[src/rtl/mips_multicycle_core.sv]
// Multicycle MIPS core (lw/sw/add/sub/and/or/slt/beq/addi/j) sharing one ALU and
// one unified memory port with a req/ready handshake.
module mips_multicycle_core #(
  parameter logic [31:0] RESET_PC        = 32'h0,
  parameter int          MEM_ADDR_W      = 10,
  parameter bit          HALT_ON_ILLEGAL = 1'b1
) (
  input  logic                  clk,
  input  logic                  reset,
  output logic                  mem_req,
  output logic                  mem_we,
  output logic [MEM_ADDR_W-1:0] mem_addr,
  output logic [31:0]           mem_wdata,
  input  logic [31:0]           mem_rdata,
  input  logic                  mem_ready,
  output logic [31:0]           pc,
  output logic [31:0]           Instr,
  output logic [3:0]            state,
  output logic                  rf_we,
  output logic [4:0]            rf_wa,
  output logic [31:0]           rf_wd,
  output logic                  instr_done,
  output logic                  halted
);

  typedef enum logic [3:0] {
    S_FETCH  = 4'd0,  S_DECODE = 4'd1,  S_MEMADR = 4'd2,  S_MEMRD  = 4'd3,
    S_MEMWB  = 4'd4,  S_MEMWR  = 4'd5,  S_EXEC   = 4'd6,  S_ALUWB  = 4'd7,
    S_BRANCH = 4'd8,  S_ADDIEX = 4'd9,  S_ADDIWB = 4'd10, S_JUMP   = 4'd11,
    S_HALT   = 4'd15
  } state_t;

  localparam logic [5:0] OP_R = 6'h00, OP_LW = 6'h23, OP_SW = 6'h2B;
  localparam logic [5:0] OP_BEQ = 6'h04, OP_ADDI = 6'h08, OP_J = 6'h02;
  localparam logic [5:0] FN_ADD = 6'h20, FN_SUB = 6'h22, FN_AND = 6'h24;
  localparam logic [5:0] FN_OR = 6'h25, FN_SLT = 6'h2A;

  state_t      state_q, state_d;
  logic [31:0] pc_q, pc_d, instr_q, instr_d;
  logic [31:0] a_q, a_d, b_q, b_d, alu_q, alu_d, mdr_q, mdr_d;
  logic        halted_q, halted_d;
  logic [31:0] gpr_q [32];

  logic [5:0]  op, fn;
  logic [4:0]  rs, rt, rd;
  logic [31:0] imm_sx, rs_val, rt_val, alu_res;
  logic        rtype_ok;
  state_t      illegal_next;

  logic                  req_c, we_c, rfwe_c, done_c;
  logic [MEM_ADDR_W-1:0] addr_c;
  logic [4:0]            rfwa_c;
  logic [31:0]           rfwd_c;

  assign op     = instr_q[31:26];
  assign rs     = instr_q[25:21];
  assign rt     = instr_q[20:16];
  assign rd     = instr_q[15:11];
  assign fn     = instr_q[5:0];
  assign imm_sx = {{16{instr_q[15]}}, instr_q[15:0]};
  assign rs_val = (rs == 5'd0) ? 32'd0 : gpr_q[rs];
  assign rt_val = (rt == 5'd0) ? 32'd0 : gpr_q[rt];
  assign rtype_ok = (fn == FN_ADD) || (fn == FN_SUB) || (fn == FN_AND) ||
                    (fn == FN_OR)  || (fn == FN_SLT);
  assign illegal_next = HALT_ON_ILLEGAL ? S_HALT : S_FETCH;

  always_comb begin
    alu_res = 32'd0;
    case (fn)
      FN_ADD:  alu_res = a_q + b_q;
      FN_SUB:  alu_res = a_q - b_q;
      FN_AND:  alu_res = a_q & b_q;
      FN_OR:   alu_res = a_q | b_q;
      FN_SLT:  alu_res = ($signed(a_q) < $signed(b_q)) ? 32'd1 : 32'd0;
      default: alu_res = 32'd0;
    endcase
  end

  always_comb begin
    state_d = state_q;
    pc_d    = pc_q;
    instr_d = instr_q;
    a_d     = a_q;
    b_d     = b_q;
    alu_d   = alu_q;
    mdr_d   = mdr_q;
    req_c   = 1'b0;
    we_c    = 1'b0;
    addr_c  = alu_q[MEM_ADDR_W+1:2];
    rfwe_c  = 1'b0;
    rfwa_c  = rt;
    rfwd_c  = alu_q;
    done_c  = 1'b0;
    case (state_q)
      S_FETCH: begin
        req_c  = 1'b1;
        addr_c = pc_q[MEM_ADDR_W+1:2];
        if (mem_ready) begin
          instr_d = mem_rdata;
          pc_d    = pc_q + 32'd4;
          state_d = S_DECODE;
        end
      end
      S_DECODE: begin
        a_d   = rs_val;
        b_d   = rt_val;
        // Branch target computed speculatively while the opcode is dispatched.
        alu_d = pc_q + {imm_sx[29:0], 2'b00};
        case (op)
          OP_LW, OP_SW: state_d = S_MEMADR;
          OP_R:         state_d = rtype_ok ? S_EXEC : illegal_next;
          OP_BEQ:       state_d = S_BRANCH;
          OP_ADDI:      state_d = S_ADDIEX;
          OP_J:         state_d = S_JUMP;
          default:      state_d = illegal_next;
        endcase
      end
      S_MEMADR: begin
        alu_d   = a_q + imm_sx;
        state_d = (op == OP_SW) ? S_MEMWR : S_MEMRD;
      end
      S_MEMRD: begin
        req_c = 1'b1;
        if (mem_ready) begin
          mdr_d   = mem_rdata;
          state_d = S_MEMWB;
        end
      end
      S_MEMWB: begin
        rfwe_c  = 1'b1;
        rfwd_c  = mdr_q;
        done_c  = 1'b1;
        state_d = S_FETCH;
      end
      S_MEMWR: begin
        req_c = 1'b1;
        we_c  = 1'b1;
        if (mem_ready) begin
          done_c  = 1'b1;
          state_d = S_FETCH;
        end
      end
      S_EXEC: begin
        alu_d   = alu_res;
        state_d = S_ALUWB;
      end
      S_ALUWB: begin
        rfwe_c  = 1'b1;
        rfwa_c  = rd;
        done_c  = 1'b1;
        state_d = S_FETCH;
      end
      S_BRANCH: begin
        if (a_q == b_q) pc_d = alu_q;
        done_c  = 1'b1;
        state_d = S_FETCH;
      end
      S_ADDIEX: begin
        alu_d   = a_q + imm_sx;
        state_d = S_ADDIWB;
      end
      S_ADDIWB: begin
        rfwe_c  = 1'b1;
        done_c  = 1'b1;
        state_d = S_FETCH;
      end
      S_JUMP: begin
        pc_d    = {pc_q[31:28], instr_q[25:0], 2'b00};
        done_c  = 1'b1;
        state_d = S_FETCH;
      end
      S_HALT:  state_d = S_HALT;
      default: state_d = S_HALT;
    endcase
    halted_d = (state_d == S_HALT);
  end

  always_ff @(posedge clk) begin
    if (!reset) begin
      state_q  <= S_FETCH;
      pc_q     <= RESET_PC;
      instr_q  <= 32'd0;
      a_q      <= 32'd0;
      b_q      <= 32'd0;
      alu_q    <= 32'd0;
      mdr_q    <= 32'd0;
      halted_q <= 1'b0;
      for (int i = 0; i < 32; i++) gpr_q[i] <= 32'd0;
    end else begin
      state_q  <= state_d;
      pc_q     <= pc_d;
      instr_q  <= instr_d;
      a_q      <= a_d;
      b_q      <= b_d;
      alu_q    <= alu_d;
      mdr_q    <= mdr_d;
      halted_q <= halted_d;
      // $0 stays hard-wired to zero even though the strobe still pulses.
      if (rfwe_c && (rfwa_c != 5'd0)) gpr_q[rfwa_c] <= rfwd_c;
    end
  end

  assign mem_req    = req_c & reset;
  assign mem_we     = we_c & reset;
  assign mem_addr   = addr_c;
  assign mem_wdata  = b_q;
  assign pc         = pc_q;
  assign Instr      = instr_q;
  assign state      = state_q;
  assign rf_we      = rfwe_c & reset;
  assign rf_wa      = rfwa_c;
  assign rf_wd      = rfwd_c;
  assign instr_done = done_c & reset;
  assign halted     = halted_q;

endmodule

[config.mk]
export PLATFORM = ihp-sg13g2
export DESIGN_NAME = mips_multicycle_core
export DESIGN_NICKNAME = d
export VERILOG_FILES = /design/src/rtl/mips_multicycle_core.sv
export SDC_FILE = /design/constraint.sdc
export NUM_CORES = 2
export LEC_CHECK = 0
export ABC_AREA = 1
export BUFFER_PORTS_ARGS = -buffer_cell sg13g2_buf_2
export CORE_ASPECT_RATIO = 0.5
export CORE_MARGIN = 20
export CORE_UTILIZATION = 45
export DETAILED_ROUTE_END_ITERATION = 10
export PLACE_DENSITY_LB_ADDON = 0.08
export SYNTH_ARGS = -nofsm -noshare
export SYNTH_HDL_FRONTEND = slang
export SYNTH_SLANG_ARGS = --single-unit
[constraint.sdc]
create_clock -name clk -period 2.5 [get_ports clk]
set_clock_uncertainty 0.05 [all_clocks]
set_input_delay 0.125 -clock clk [delete_from_list [all_inputs] [get_ports clk]]
set_output_delay 0.125 -clock clk [all_outputs]
set_load 0.05 [all_outputs]
==> summary by stage <==
Final layout
After filler insertion, the fill cell instance count of the layout stands at 16.0k. The number of nets in the final layout is 12.6k. In the layout the commonest cells are o21ai_1, buf_1, nand2_1.

At the end of the flow the core is filled with cells to 58.1%. Relative to the synthesized area, the layout overhead comes to 27.2%. The multi-input combinational cells in the finished layout cover a total of 0.0579 mm2. The most common cell after layout, fill and taps aside is o21ai_1.

Summing all flip-flop and latch instances after layout gives 0.0588 mm2. The share of post-route cells with drive strength above 1 is 10.8%.

Pwr
In this run switching power makes up 37.7% of total power. The power per cell area is 478 mW/mm2. The worst IR drop on VDD is 22.0 mV. The analysis attributes to net switching a power of 29.7 mW. The leakage power figure is 8280 nW. Combinational logic burns 41.7% of the power. The sequential power share is 35.3%. Per report_power, the clock group accounts for 23.1% of the total. The internal power of the cells totals 49.1 mW.

GRT
The via count of the first global-routing pass came to 76.4k. The pin count of the biggest net entering global routing is 9. The first global-routing pass estimated 659000 um of wire.

The initial antenna violation count was 1. Global routing consumed, over all layers together, 17.5% of the routing resources. The total congestion overflow after global routing is 0.

Drt
Summing over every cut layer, the via total after detailed routing is 81.5k. The routed wire length is 476000 um. The pre-antenna-repair detailed-routing pass consisted of 5 iterations. The detail route stage leaves a number of antenna-violating nets equal to 0. Dividing the detail-routed wire length by the instance count gives 37.9 um.

After detailed routing, the number of remaining DRC violations is 0. After the first detailed-routing iteration, the DRC count stood at 7314. In the routed layout, each cell is associated on average with a via count of 6.48.

Synthesis
In the post-synthesis netlist, the biggest area contributors are dfrbpq_1, o21ai_1, nand2_1. For this run, the number of Yosys warnings is 1. The average instance area after synthesis is 13.4 um2. In this run, synthesis produced a sequential element count of 1199. The share of the Yosys chip area taken by registers is 45.3%. In this run, distinct cell masters in the synthesized netlist total 33. The area fraction of the dominant cell type after synthesis is 45.3%. Synthesis handed over a netlist of 9663 instances. The combined area of all synthesized cells is 0.130 mm2. Summed over all instances, the cell type with the most area after synthesis is dfrbpq_1.

Critical path
The arrival time at the worst endpoint is 3.13 ns. Of all nets on the critical path, the largest fanout is 3. Among the stages of the critical path, the cell type that occurs most often is buf_1.

The worst setup path is captured at a register. For this run, the slowest stage of the critical path takes 0.22 ns. At the worst endpoint, the required time is 2.71 ns. The worst setup path category is register to register. The master of the slowest instance on the critical path is dfrbpq_2. STA classifies the critical path startpoint as a register. Across all register-to-register paths, the minimum setup slack is -0.42 ns. Among cell families on the critical path, the largest total delay comes from buffers and inverters.

The buffering stage count on the worst path with inverters included is 21.

Outcome
The flow ran to the end, but the final reports show violations. The final reports fail on setup timing.

Timing
The final critical path takes up 117% of the cycle. The least setup slack across all paths after layout is -0.418 ns. The timing-limited maximum frequency is 0.343 GHz. The count of endpoints failing setup in the final report is 33. The max-slew violation count is 0. The slew at the pin closest to its max-slew limit is 0.557 ns.

The final number of hold-violating endpoints came to 0. The minimum clock period after layout is 2.92 ns. The max-fanout violation count is 0.

The worst hold slack across all endpoints is 0.235 ns. Headroom to the max-slew limit came out at 77.8%. Setup repair after global routing could not meet its margin everywhere.

Floorplan
The initial utilization of the core area, before any placement, comes to 45.7%. The floorplan has 99 rows. The design received a total of 0 well taps at floorplan. Measured along the x axis, the die boundary spans 799 um. The die is 420 um tall. The total area inside the core boundary comes to 0.284 mm2. The area enclosed by the die boundary is 0.335 mm2. The number of top-level pins is 187.

Clocking
The root cell of the clock tree is buf_16. The number of buffers inserted during clock tree synthesis is 191. The TritonCTS sink count is 1199. The worst-case clock buffer depth is 4.

CTS built an H-tree with a depth of 5. The CTS tree is built. For the worst-skew pair, the clock arrives at the later sink with an insertion delay of 0.40 ns. After clock tree synthesis, the clock-pin slew on the worst setup and hold paths is 0.03 ns.

Flow run
The total of max-cap violations is 0.

Hold path
The path category of the worst min-delay check is register to register.

Placed design
Detailed placement ended at an HPWL of 379000 um. Routability-driven placement finished with a final weighted congestion of 0.569. Input and output buffers added on the ports amount to 186.
## final timing paths
| kind | startpoint | to | depth (start not counted) |
|---|---|---|---|
| worst min register to register | gpr_q[16][15] | gpr_q[16][15] | 2 |
| worst max register to register | Instr[1] | alu_q[10] | 33 |
| worst min-delay path | gpr_q[16][15] | gpr_q[16][15] | 2 |
| worst max-delay path | Instr[1] | alu_q[10] | 33 |
## registers in the layout, summed over array words and instances (netlist names), named ones only
name	count
Instr	32
a_q	32
alu_q	32
gpr_q	992
halted	1
mdr_q	32
mem_wdata	32
pc	32
state	4
## area by class of cell
| type | count | area share [%] |
|---|---|---|
| Inverter | 1135 | 3.79 |
| Timing Repair Buffer | 2470 | 14.7 |
| Tie cell | 1199 | 5.27 |
| Multi-Input combinational cell | 6353 | 35.1 |
| Sequential cell | 1199 | 35.6 |
| Antenna cell | 9 | 0.0297 |
| Clock inverter | 1 | 0.00330 |
| Clock buffer | 201 | 5.53 |
## worst register-to-register path: cells and delay by family (launching register included)
kind            cells  stage delay (ns)
simple gates        7             0.53
flops               1             0.22
buf+inv            21             1.49
compound gates      5             0.49
## synthesized netlist by cell type (all sizes together)
library cell  instances
a21oi               995
tiehi                 1
inv                1135
nor2b                48
xnor2                41
or2                   3
and3                 11
o21ai              1837
nor3                100
nand3b               25
mux2                  1
nand3               740
and2                 39
a22oi               157
a221oi              373
nand4                16
nand2              1414
nand2b               75
a21o                 26
nor2                415
dfrbpq             1199
nor4                 13
xor2                 24
buf                 975
## metrics by stage
step                total power, mW  worst slack [ns]  instance area (um2)  std cells  TNS, ns
global route                   81.5            -0.628               165000      12558   -16.07
detailed placement             58.9            -0.211               152000      12010    -2.21
CTS                            77.3            -0.183               164000      12562    -3.55
floorplan                      43.6            -0.204               138000      10861   -0.539
global placement               58.9            -0.156               152000      12010    -1.49
finish                         78.9            -0.418               165000      12567    -7.85
## kinds of logic after synthesis
logic type,count (synthesis),synth area share (%)
flip-flops,1199,45.3
XOR/XNOR,65,0.728
buffers and inverters,2110,10.4
AND/OR/NAND/NOR,2899,18.0
AO/OA/AOI/OAI,3388,25.6
multiplexers,1,0.0140
other,1,0.00560
## power by group through the flow
stage	Combinational (mW)	Sequential, mW	Clock, mW
2_1_floorplan	15.3	28.3	0
4_1_cts	31.4	27.8	18.1
3_3_place_gp	30.9	28.0	0
5_1_grt	34.8	27.9	18.8
6_report	32.9	27.8	18.2
3_5_place_dp	30.9	28.0	0
## per-layer routing
metal | GRT usage, % | wire, um
Metal5 | 0.455 | 6500
Metal4 | 1.35 | 39200
Metal3 | 31.7 | 232000
Metal2 | 37.0 | 199000
## what timing repair did
item,in CTS,in global routing
setup buffers,318,87
gates resized for setup,46,180
pin swaps,27,70
hold buffers,34,0
endpoints found under the hold margin,84,0
setup endpoints to repair,37,550
Power figures use the tool's default switching activity.
